File: src/rtl/branch_comp_seq.sv
// Multi-cycle RISC-V branch comparator: scans operands MSB-first one chunk per cycle,
// exits on the first differing chunk and registers eq/lt/taken/illegal behind valid/ready.
module branch_comp_seq #(
  parameter int WIDTH = 32,
  parameter int CHUNK = 8
) (
  input  logic             i_clk,
  input  logic             i_reset,
  input  logic             i_in_valid,
  output logic             o_in_ready,
  input  logic [WIDTH-1:0] i_rs1,
  input  logic [WIDTH-1:0] i_rs2,
  input  logic [2:0]       i_funct3,
  input  logic             i_flush,
  output logic             o_out_valid,
  input  logic             i_out_ready,
  output logic             o_br_eq,
  output logic             o_br_lt,
  output logic             o_br_taken,
  output logic             o_br_illegal
);

  localparam int NUM_CHUNKS = WIDTH / CHUNK;
  localparam int IDX_W      = (NUM_CHUNKS > 1) ? $clog2(NUM_CHUNKS) : 1;
  localparam logic [IDX_W-1:0] IDX_LAST = IDX_W'(NUM_CHUNKS - 1);
  localparam logic [IDX_W-1:0] IDX_ZERO = IDX_W'(32'd0);
  localparam logic [IDX_W-1:0] IDX_ONE  = IDX_W'(32'd1);

  if (((WIDTH % CHUNK) != 0) || (WIDTH < CHUNK)) begin : g_bad_chunk
    $error("branch_comp_seq: WIDTH must be a non-zero multiple of CHUNK");
  end

  typedef enum logic [1:0] {
    S_IDLE = 2'd0,
    S_BUSY = 2'd1,
    S_DONE = 2'd2
  } state_t;

  // Returns {illegal, taken}; the reserved encodings never take the branch.
  function automatic logic [1:0] decode_branch(input logic [2:0] f3, input logic eq, input logic lt);
    logic [1:0] res;
    case (f3)
      3'b000:          res = {1'b0, eq};
      3'b001:          res = {1'b0, ~eq};
      3'b100, 3'b110:  res = {1'b0, lt};
      3'b101, 3'b111:  res = {1'b0, ~lt};
      3'b010, 3'b011:  res = 2'b10;
      default:         res = 2'b00;
    endcase
    return res;
  endfunction

  function automatic logic [CHUNK-1:0] pick_chunk(input logic [WIDTH-1:0] v, input logic [IDX_W-1:0] idx);
    logic [CHUNK-1:0] c;
    c = {CHUNK{1'b0}};
    for (int i = 0; i < NUM_CHUNKS; i++) begin
      c = (IDX_W'(i) == idx) ? v[i*CHUNK +: CHUNK] : c;
    end
    return c;
  endfunction

  state_t             r_state, w_state_nxt;
  logic [WIDTH-1:0]   r_a, r_b;
  logic [2:0]         r_f3;
  logic [IDX_W-1:0]   r_idx, w_idx_nxt;
  logic               r_eq, r_lt, r_taken, r_illegal;
  logic               w_eq_nxt, w_lt_nxt, w_taken_nxt, w_illegal_nxt;
  logic               w_load;
  logic               w_flip;
  logic [CHUNK-1:0]   w_a_chunk, w_b_chunk;
  logic               w_chunk_ne;
  logic               w_fin_eq, w_fin_lt;
  logic [1:0]         w_dec;

  // Signed mode biases the top chunk's sign bit so an unsigned chunk compare orders it correctly.
  assign w_flip     = (r_idx == IDX_LAST) && !r_f3[1];
  assign w_a_chunk  = pick_chunk(r_a, r_idx) ^ {w_flip, {(CHUNK-1){1'b0}}};
  assign w_b_chunk  = pick_chunk(r_b, r_idx) ^ {w_flip, {(CHUNK-1){1'b0}}};
  assign w_chunk_ne = (w_a_chunk != w_b_chunk);
  assign w_fin_eq   = !w_chunk_ne;
  assign w_fin_lt   = w_chunk_ne && (w_a_chunk < w_b_chunk);
  assign w_dec      = decode_branch(r_f3, w_fin_eq, w_fin_lt);

  assign o_in_ready   = (r_state == S_IDLE) && !i_reset;
  assign o_out_valid  = (r_state == S_DONE);
  assign o_br_eq      = r_eq;
  assign o_br_lt      = r_lt;
  assign o_br_taken   = r_taken;
  assign o_br_illegal = r_illegal;

  // Next-state and result update; flush wins over accept and over out_ready.
  always_comb begin
    w_state_nxt   = r_state;
    w_idx_nxt     = r_idx;
    w_eq_nxt      = r_eq;
    w_lt_nxt      = r_lt;
    w_taken_nxt   = r_taken;
    w_illegal_nxt = r_illegal;
    w_load        = 1'b0;
    case (r_state)
      S_IDLE: begin
        if (i_flush) begin
          w_state_nxt = S_IDLE;
        end else if (i_in_valid && o_in_ready) begin
          w_state_nxt = S_BUSY;
          w_idx_nxt   = IDX_LAST;
          w_load      = 1'b1;
        end else begin
          w_state_nxt = S_IDLE;
        end
      end
      S_BUSY: begin
        if (i_flush) begin
          w_state_nxt = S_IDLE;
        end else if (w_chunk_ne || (r_idx == IDX_ZERO)) begin
          w_state_nxt   = S_DONE;
          w_eq_nxt      = w_fin_eq;
          w_lt_nxt      = w_fin_lt;
          w_taken_nxt   = w_dec[0];
          w_illegal_nxt = w_dec[1];
        end else begin
          w_idx_nxt = r_idx - IDX_ONE;
        end
      end
      S_DONE: begin
        if (i_flush || i_out_ready) begin
          w_state_nxt = S_IDLE;
        end else begin
          w_state_nxt = S_DONE;
        end
      end
      default: begin
        w_state_nxt = S_IDLE;
      end
    endcase
  end

  // State, operand and result registers with synchronous reset.
  always_ff @(posedge i_clk) begin
    if (i_reset) begin
      r_state   <= S_IDLE;
      r_idx     <= IDX_LAST;
      r_a       <= {WIDTH{1'b0}};
      r_b       <= {WIDTH{1'b0}};
      r_f3      <= 3'b000;
      r_eq      <= 1'b0;
      r_lt      <= 1'b0;
      r_taken   <= 1'b0;
      r_illegal <= 1'b0;
    end else begin
      r_state   <= w_state_nxt;
      r_idx     <= w_idx_nxt;
      r_eq      <= w_eq_nxt;
      r_lt      <= w_lt_nxt;
      r_taken   <= w_taken_nxt;
      r_illegal <= w_illegal_nxt;
      if (w_load) begin
        r_a  <= i_rs1;
        r_b  <= i_rs2;
        r_f3 <= i_funct3;
      end
    end
  end

endmodule

File: config.mk
export PLATFORM = asap7
export DESIGN_NAME = branch_comp_seq
export DESIGN_NICKNAME = d
export VERILOG_FILES = /design/src/rtl/branch_comp_seq.sv
export SDC_FILE = /design/constraint.sdc
export NUM_CORES = 1
export LEC_CHECK = 0
export BUFFER_PORTS_ARGS = -buffer_cell BUFx2_ASAP7_75t_R
export CORE_MARGIN = 3
export CORE_UTILIZATION = 45
export CORNER = BC
export CTS_CLUSTER_DIAMETER = 50
export DETAILED_ROUTE_END_ITERATION = 10
export PLACE_DENSITY = 0.68
export SLEW_MARGIN = 20
export SYNTH_ARGS = -nofsm -noshare
export SYNTH_HDL_FRONTEND = slang
export SYNTH_SLANG_ARGS = --single-unit
File: constraint.sdc
# times in ps, capacitances in fF
create_clock -name i_clk -period 310 [get_ports i_clk]
set_input_delay 46.5 -clock i_clk [delete_from_list [all_inputs] [get_ports i_clk]]
set_output_delay 46.5 -clock i_clk [all_outputs]
set_load 1 [all_outputs]
# == After elaboration in Yosys (flattened, before gate mapping) ==
# Index checks and enable logic that the tools add are counted.
# Widths: inputs -> output; s select.
# word_totals
regBits,75
in_bits,72
output_inout_bits,6
word_cells,75
# classes
addsub,1
magnitude_cmp,1
eq_ne,19
mux,23
bitwise_logic,4
reduce_logical,18
# op_table
cell,count
$mux 8,8
$xor 8x8->8,2
$mux 2,7
$eq 3x3->1 const B,4
$pmux 2 s5,1
$lt 8x8->1,1
$ne 8x8->1,1
$eq 3x2->1 const B,2
$ne 2x2->1 const B,3
$pmux 2 s3,1
$reduce_or 2->1,3
$mux 1,5
$reduce_and 5->1,1
$eq 2x2->1 const A,2
$eq 2x2->1 const B,2
$logic_and 1x1->1,4
$logic_not 2->1,2
$pmux 2 s2,1
$eq 3x1->1 const B,1
$logic_not 1->1,3
$logic_not 3->1,1
$ne 3x3->1 const B,1
$reduce_and 3->1,1
$eq 1x2->1 const A,1
6 further kinds,8

# == Longest topological paths before layout ==
# Gate-level depths: netlist of run 1.
# logic_depth
ltp_word,11
mapped_depth,11
mapped_depth_nobuf,9

# == Worst setup path before layout of run 1 ==
# OpenSTA, ideal clock, no wires.
# synth_path
kind,flip-flop to flip-flop
start,reg r_idx[1]
end,reg r_idx[0]
setup_ps,7.1
t_arrival_ps,288.8
t_required_ps,302.9
slack_ps,14.1
path_stages_with_launch,12
path_buffers,2
period_less_slack_ps,295.9
cell_sequence,DFFHQNx1 > BUFx6f > BUFx12f > NAND2x1 > OA211x2 > OA211x2 > OR4x1 > OR4x1 > OR3x2 > AO32x1 > OR3x1 > AO21x2
# synth_via
elab_chain_cells,10
word_cells_on_any_way,20
cone_classes,eq/ne (6); mux (8); bitwise (2); reduce/logical (4)
# synth_lines
item,line_no,rtl
from (decl),65,"logic [IDX_W-1:0] r_idx, w_idx_nxt;"
from (signal assigned),152,r_idx <= w_idx_nxt;
$logic_not 2->1,"57, 115",
$mux 8 (4 in a row),57,c = (IDX_W'(i) == idx) ? v[i*CHUNK +: CHUNK] : c;
"$xor 8x8->8, on equally long branches","77, 78",
$ne 8x8->1,79,assign w_chunk_ne = (w_a_chunk != w_b_chunk);
$logic_or 1x1->1 *,115,end else if (w_chunk_ne || (r_idx == IDX_ZERO)) begin
$ne 2x2->1 (no source line) *,-,
$reduce_and 5->1 (no source line) *,-,
# Every way passes the cells marked *; elsewhere a longest branch is shown, timed or not.
# A chain may end at the register's enable or synchronous reset.

# == Worst setup path after layout of run 1 ==
# Ends and elaborated chain as after synthesis.

==> results.cfg, run 1 <==
[run_status]
status = completed

[power_and_ir_drop]
p_leak_nw = 42.6
p_per_area_mw_per_mm2 = 11600
worst_ir_drop_vdd_v = 0.00546

[critical_path]
critPathArrivalTime_ps = 348
cp_max_fo = 15
worstPathRequired_ps = 357
cp-start-kind = flip-flop
path_class = flip-flop to flip-flop
end_kind = flip-flop

[sta]
finalHoldViolCount = 0
whs_ps = 11.4
setup_tns_ps = 0
clock_skew_ps = 2.41
setup_ws_ps = 8.71
maxSlewHeadroom_pct = 69.0
slew_viol_final = 0
fmax_mhz = 3320
tightest_slew_ps = 99.2
rsz0062_at_grt = false
fin_crit_sh_pct = 97.2
period_minus_slack_ps = 301
finalSetupViolCount = 0

[logic_synthesis]
ys.flop_type = DFFHQNx1
synth.distinct_cells = 33
synth_nets = 487
yosysTopAreaCellShare_pct = 38.6
ys_top_cells_by_area = DFFHQNx1 39%, OA211x2 19%, NAND2x1 14%, AO211x2 6.2%, BUFx2 3.6%
ys_warn_count = 1
yosys_register_bits = 75
synth.most_common_cell = OA211x2
avgSynthCellArea_um2 = 0.136
netlist_top_cells_count = 93 x OA211x2, 89 x NAND2x1, 75 x DFFHQNx1
synthArstFlopShare_pct = 0
syn_inst = 415
yosys.area.top_type = DFFHQNx1
synth_area_um2 = 56.6
synth-seq-area-share_pct = 38.6

[routing]
firstDrtPassIters = 4
drt_iter0_markers = 104
via_per_inst = 6.94
vias = 3970
routed_wl_um = 1270
ant_nets = 0
wl_per_cell_um = 2.22
route.detailed.drc = 0

[final_layout]
design_area_um2 = 65.1
antenna_cells = 0
drive_gt1_share_pct = 52.0
fin_nets = 561
syn2layout_area_growth_pct = 15.0

[clocking]
path_clk_slew_ps = 17
cts_tree = done
cts-root-buf = BUFx4
cts_resized = 0
insertion_delay_ps = 47
cts_sinks = 75
postCtsSetupBuffers = 0
htree_levels = 3
cts_buffers = 9
cts.path.max_buffers = 2
cts_hold_buf = 0

[placed_design]
place_congestion = 0.574
dp_slack_ps = 8.60
placed_area_um2 = 63.7
hpwl_um = 988
port_buffers = 77

[global_routing]
track_usage_pct = 5.15
gr-total-overflow = 0
grt_pass1_wl_um = 1950
grt_max_degree = 72
grt_pass1_vias = 3806

[die]
core_area_um2 = 121
fp-row-count = 40
fp.dieH_um = 17.2
die_area_um2 = 296
start_util_pct = 46.9
die_w_um = 17.2
ioPinCount = 78

[run]
cap_violations = 0

[hold_path]
hold_class = primary input to flip-flop
==> stage by stage <==
step	utilization, %	total power, mW	instances
after global placement	52.8	0.550	558
after detailed placement	52.8	0.550	558
after floorplan	-	0.515	415
after global routing	53.9	0.773	572
after CTS	53.9	0.756	572
final	53.9	0.753	572
==> power by group <==
| part | leakage [nW] | switching (mW) | internal [mW] | total [mW] |
|---|---|---|---|---|
| combinational | 29.4 | 0.0561 | 0.0765 | 0.133 |
| clock | 1.00 | 0.123 | 0.0921 | 0.215 |
| sequential | 12.2 | 0.0157 | 0.389 | 0.405 |
| total | 42.6 | 0.195 | 0.558 | 0.753 |
==> placed cells by master (no fill, tap or decap), types with 8 or more instances in the layout <==
cell type,count
NAND2x1,89
OA211x2,93
INVx1,32
DFFHQNx1,75
BUFx2,78
AO211x2,15
BUFx3,12
AOI211x1,8
AND2x2,20
BUFx4,9
==> cell type report <==
cell class	instances	area, um2
Fill cell	678	55.6
Multi-Input combinational cell	273	30.3
Sequential cell	75	21.9
Timing Repair Buffer	96	7.68
Tap cell	80	2.33
Inverter	34	1.56
Clock buffer	12	1.22
Clock inverter	2	0.146
==> registers in the layout, indices dropped and copies added (netlist names) <==
name          flops
r_b              32
r_a              32
o_br_eq           1
o_br_illegal      1
r_state           2
r_idx             2
o_br_lt           1
o_br_taken        1
r_f3              3
==> kinds of logic after synthesis <==
logic type	share of synthesized area [%]
AND/OR/NAND/NOR	22.2
AO/OA/AOI/OAI	31.3
flip-flops	38.6
buffers and inverters	7.91
==> metal layers <==
layer / up-vias / global-route usage (%) / routed length (um)
M1: 1615 / - / -
M2: 2109 / 10.6 / 497
M3: 195 / 8.38 / 509
M4: 51 / 3.71 / 157
M5: 0 / 3.00 / 103
M6: 0 / 0 / 0
M7: - / 0 / 0
==> worst paths after layout <==
| check | slack, ps | start | cells after the start | endpoint |
|---|---|---|---|---|
| max | 9 | r_idx[1] | 10 | r_idx[0] |
| min reg2reg | 46 | o_br_taken | 2 | o_br_taken |
| max reg2reg | 9 | r_idx[1] | 10 | r_idx[0] |
| min | 11 | i_reset | 2 | o_br_taken |
==> critical path, cell delays in order, from the launching register on <==
cell and delay, ps:
DFFHQNx1 49, BUFx3 29, AND2x4 19, AO211x2 17
OA211x2 26, OR4x1 30, OR4x1 28, OR3x2 26
AO32x1 31, OR3x1 23, AO21x2 17
No activity file was read; power rests on OpenSTA's default activity.
==> run 2, diff against run 1 <==
--- a/config.mk
+++ b/config.mk
@@ -7,11 +7,11 @@
 export LEC_CHECK = 0
 export BUFFER_PORTS_ARGS = -buffer_cell BUFx2_ASAP7_75t_R
 export CORE_MARGIN = 3
-export CORE_UTILIZATION = 45
+export CORE_UTILIZATION = 57
 export CORNER = BC
 export CTS_CLUSTER_DIAMETER = 50
 export DETAILED_ROUTE_END_ITERATION = 10
-export PLACE_DENSITY = 0.68
+export PLACE_DENSITY_LB_ADDON = 0.05
 export SLEW_MARGIN = 20
 export SYNTH_ARGS = -nofsm -noshare
 export SYNTH_HDL_FRONTEND = slang
==> results.cfg, run 2 (same netlist as run 1, synthesis figures left out) <==
[final_layout]
antenna_cells = 0
layout_common_cells = 93 x OA211x2, 89 x NAND2x1, 86 x BUFx2
syn2layout_area_growth_pct = 15.7
fill_cells = 542
fin_nets = 558
drive_gt1_share_pct = 52.1
fin_cells = 563
mostFrequentLayoutCell = OA211x2
largestRegisters = r_a: 32 flops, r_b: 32 flops, r_f3: 3 flops

[critical_path]
cp-start-kind = flip-flop
r2r_slack_ps = 6
r2r-end = r_idx[0]
critPathArrivalTime_ps = 356
cp_max_fo = 17
end_kind = flip-flop
r2r_start = r_idx[1]
cpMaxStageDelayCell = DFFHQNx2
path_class = flip-flop to flip-flop
path_common_cell = OR4x1
worstPathRequired_ps = 362
cp_cell_sequence = BUFx24 -> CKINVDCx10 -> AO211x2 -> OA211x2 -> OR4x1 -> OR4x1 -> OR3x2 -> AO32x1 -> OR3x1 -> AO21x2
r2r.worst_path.cells = 10
cp_slowest_stage_delay_ps = 55

[sta]
slew_viol_final = 0
finalHoldViolCount = 0
tightest_slew_ps = 152
whs_ps = 8.54
maxSlewHeadroom_pct = 52.6
clock_skew_ps = 3.86
fin_crit_sh_pct = 98.0
rsz0062_at_grt = true
period_minus_slack_ps = 304
fmax_mhz = 3290
finalSetupViolCount = 0

[clocking]
path_clk_slew_ps = 29
insertion_delay_ps = 48
cts.path.max_buffers = 2
cts_hold_buf = 0
cts_buffers = 9
htree_levels = 3
cts_tree = done
cts_sinks = 75
cts-root-buf = BUFx2

[die]
fp.dieH_um = 16.0
ioPinCount = 78
die_w_um = 16.0
start_util_pct = 58.6
die_area_um2 = 255
core_area_um2 = 96.6
fp-row-count = 36

[run]
cap_violations = 0

[hold_path]
min-delay-start = i_reset
hold_class = primary input to flip-flop
hold_path_end = o_br_taken
min_delay_path_depth = 2

[routing]
ant_nets = 0
vias = 3949
routed_wl_um = 1220
firstDrtPassIters = 4
via_per_inst = 7.01
route.detailed.drc = 0
wl_per_cell_um = 2.17
drt_iter0_markers = 132

[global_routing]
gr-total-overflow = 0
grt_max_degree = 75
grt_pass1_vias = 3700
track_usage_pct = 5.54
grt_pass1_wl_um = 1830

[run_status]
status = completed

[placed_design]
hpwl_um = 944
dp_cells = 544
port_buffers = 77
place_congestion = 0.561

[power_and_ir_drop]
worst_ir_drop_vdd_v = 0.00439
p_per_area_mw_per_mm2 = 11800
p_leak_nw = 43.2
==> run 2: cell count changes in the layout (fill, tap and decap cells not counted), sizes merged <==
cell and delta:
INV +2, CKINVDC +1, BUF -4
==> run 2: area by class of cell <==
| type | count | area [um2] | share of cell area [%] |
|---|---|---|---|
| Clock inverter | 5 | 0.394 | 0.601 |
| Multi-Input combinational cell | 273 | 30.3 | 46.2 |
| Clock buffer | 11 | 1.21 | 1.85 |
| Sequential cell | 75 | 21.9 | 33.4 |
| Timing Repair Buffer | 93 | 7.80 | 11.9 |
| Tap cell | 72 | 2.10 | 3.21 |
| Inverter | 34 | 1.81 | 2.76 |
==> run 2: worst max-delay path: cells and delay by family, from the launching register on <==
kind / cells / cell delay [ps]
compound gates: 4 / 97
flops: 1 / 55
buf+inv: 2 / 35
simple gates: 4 / 112
==> run 2: what timing repair did <==
action | in CTS | in global routing
resized for setup | 0 | 6
endpoints found under the setup margin | 0 | 4
setup buffers | 0 | 2
==> run 2: how the worst max path moves through the flow <==
stage,slack [ps],from,to,cells past startpoint
floorplan,14,r_idx[1],r_idx[0],11
global placement,0.8,r_idx[1],r_idx[0],10
global route,-0.5,r_idx[1],o_br_lt,11
detailed placement,-3,r_idx[1],r_idx[0],10
CTS,0.5,r_idx[1],r_idx[0],10
finish,6,r_idx[1],r_idx[0],10
==> run 2: metal layers <==
| metal | global-route usage [%] | wire length (um) |
|---|---|---|
| M2 | 11.4 | 470 |
| M3 | 9.26 | 515 |
| M4 | 3.47 | 144 |
| M5 | 3.37 | 91 |
| M6 | 0 | 0 |
| M7 | 0 | 0 |
==> run 2: power breakdown <==
group,switching [mW],internal [mW]
logic,0.0550,0.0759
clock network,0.139,0.0995
registers,0.0163,0.388
total,0.210,0.563
==> run 2: stage by stage <==
step                      util [%]  worst slack [ps]  cell area [um2]  setup TNS, ps  power, mW
after floorplan                  -              14.1             56.6              0      0.515
after global placement        65.3             0.782             63.1              0      0.546
after detailed placement      65.3             -2.74             63.1          -5.66      0.547
after CTS                     67.0             0.516             64.7              0      0.774
after global routing          67.8            -0.462             65.5         -0.915      0.793
final                         67.8              6.34             65.5              0      0.774
==> run 3, diff against run 2 <==
--- a/config.mk
+++ b/config.mk
@@ -5,6 +5,7 @@
 export SDC_FILE = /design/constraint.sdc
 export NUM_CORES = 1
 export LEC_CHECK = 0
+export ABC_AREA = 1
 export BUFFER_PORTS_ARGS = -buffer_cell BUFx2_ASAP7_75t_R
 export CORE_MARGIN = 3
 export CORE_UTILIZATION = 57
==> results.cfg, run 3 <==
[routing]
drt_iter0_markers = 134
via_per_inst = 6.63
firstDrtPassIters = 4
route.detailed.drc = 0
ant_nets = 0
vias = 4201
routed_wl_um = 1300
wl_per_cell_um = 2.04

[final_layout]
drive_gt1_share_pct = 41.3
mostFrequentLayoutCell = NAND2x1
multi_input_area_um2 = 33.5
fill_cells = 610
largestRegisters = r_a: 32 flops, r_b: 32 flops, r_f3: 3 flops
syn2layout_area_growth_pct = 15.8
final-seq-area_um2 = 21.9
antenna_cells = 0
layout_common_cells = 102 x NAND2x1, 87 x BUFx2, 74 x DFFHQNx1
fin_nets = 629

[power_and_ir_drop]
p_leak_nw = 45.7
p_per_area_mw_per_mm2 = 13400
total_power_mw = 0.931
worst_ir_drop_vdd_v = 0.00715

[clocking]
cts-root-buf = BUFx2
cts_buffers = 9
htree_levels = 3
path_clk_slew_ps = 26
cts.path.max_buffers = 2
insertion_delay_ps = 48
cts_tree = done
cts_sinks = 75

[die]
die_w_um = 16.3
die_area_um2 = 265
fp.dieH_um = 16.3
fp-row-count = 37
start_util_pct = 59.1
core_area_um2 = 102
ioPinCount = 78

[global_routing]
track_usage_pct = 5.93
gr-total-overflow = 0
grt_pass1_vias = 4021
grt_pass1_wl_um = 1990
grt_max_degree = 73

[sta]
rsz0062_at_grt = false
finalHoldViolCount = 0
maxSlewHeadroom_pct = 64.0
finalSetupViolCount = 0
tightest_slew_ps = 115
fmax_mhz = 3380
slew_viol_final = 0
period_minus_slack_ps = 296
clock_skew_ps = 4.10
fin_crit_sh_pct = 95.5
setup_tns_ps = 0

[critical_path]
worstPathRequired_ps = 348
cp-start-kind = flip-flop
cp_max_fo = 15
path_class = flip-flop to flip-flop
r2r.worst_path.cells = 14
end_kind = flip-flop
critPathArrivalTime_ps = 334

[hold_path]
min_delay_path_depth = 2
hold_class = primary input to flip-flop

[logic_synthesis]
avgSynthCellArea_um2 = 0.128
synth.distinct_cells = 31
yosysTopAreaCellShare_pct = 36.3
synth-seq-area-share_pct = 36.3
synthArstFlopShare_pct = 0
synth_comb_area_leader = compound AO/OA/AOI/OAI gates
synth.most_common_cell = NAND2x1
ys_warn_count = 1
ys.flop_type = DFFHQNx1
netlist_top_cells_count = 102 x NAND2x1, 75 x DFFHQNx1, 68 x OA211x2
synth_area_um2 = 60.2
synth_nets = 541
syn_inst = 469
synth_xor_area_share_pct = 3.29
synth_fa_ha_area_share_pct = 0
ys_top_cells_by_area = DFFHQNx1 36%, NAND2x1 15%, OA211x2 13%, AOI21x1 5.8%, OAI21x1 5.2%
yosys_register_bits = 75
synth-simple-area-share_pct = 25.9
yosys.area.top_type = DFFHQNx1
synth-compound-area-share_pct = 26.4

[placed_design]
place_congestion = 0.564
hpwl_um = 1010
port_buffers = 77

[run_status]
status = completed

[run]
cap_violations = 0
==> run 3: cell count changes in the layout (fill, tap and decap cells not counted), sizes merged, moves of 4 or more <==
cell    previous run  this run
AOI211             8         0
INV               38        47
XOR2               0         8
BUF              104       119
AOI21              2        30
XNOR2              0         4
OAI21              1        27
OA211             93        68
AND2              21        12
NAND2             89       106
AO211             15         0
NOR2               5        34
OR3                7         1
==> run 3: layout make-up <==
cell class | count | area share (%)
inverters | 47 | 3.07
multi-input cells | 319 | 48.0
clock buffers | 14 | 2.34
well taps | 74 | 3.09
repair buffers | 105 | 12.1
flip-flops and latches | 75 | 31.4
==> run 3: cell families (layout without fill, tap and decap cells) <==
family,after synthesis,after routing
DFF,75,75
buffers and inverters,75,166
and+or+nand+nor,170,170
AOI/OAI and AO/OA,137,137
xor gates and xnor gates,12,12
==> run 3: through the flow <==
step | std cells | instance area [um2] | utilization (%) | worst slack [ps] | hold slack, ps
floorplan | 469 | 60.2 | - | 51.5 | 35.1
global placement | 604 | 66.6 | 65.3 | 10.6 | 36.8
detailed placement | 604 | 66.6 | 65.3 | 3.91 | 36.6
CTS | 618 | 68.2 | 66.9 | 4.26 | 4.77
global route | 634 | 69.7 | 68.4 | 0.762 | 3.09
finish | 634 | 69.7 | 68.4 | 13.9 | 7.58
==> run 3: critical path, stage by stage, from the launching register on <==
cell and delay [ps]:
DFFHQNx1 52, BUFx6f 25, NAND2x2 25, BUFx3 19, OAI21x1 9, OAI21x1 21
XOR2x1 20, NOR2x1 14, NAND2x1 11, NOR2x1 12, NAND2x2 15, OAI21x1 22
NOR2x1 15, OAI21x1 11, AOI21x1 9
==> run 3: path summary, 6_finish.rpt <==
check / end / start / slack, ps
worst max-delay path: o_br_taken / r_idx[1] / 14
worst min-delay path: o_br_taken / i_reset / 8
worst max register to register: o_br_taken / r_idx[1] / 14
worst min register to register: o_br_eq / o_br_eq / 37
==> run 3: what timing repair did <==
| item | CTS | global route |
|---|---|---|
| setup buffers | 0 | 16 |
| hold buffers | 0 | 0 |
| gates resized for setup | 0 | 1 |
| setup endpoints to repair | 0 | 5 |
==> run 3: power by group <==
part	total [mW]	switching, mW	leakage (nW)	internal [mW]
clock	0.246	0.124	1.29	0.122
combinational	0.277	0.145	32.2	0.132
sequential	0.408	0.0192	12.2	0.389
total	0.931	0.288	45.7	0.643
==> run 3: layer usage <==
metal | global-route usage [%] | vias to the layer above | routed length [um]
M1 | - | 1725 | -
M2 | 11.7 | 2223 | 476
M3 | 10.6 | 198 | 574
M4 | 4.08 | 55 | 154
M5 | 2.85 | 0 | 90
M6 | 0 | 0 | 0
M7 | 0 | - | 0
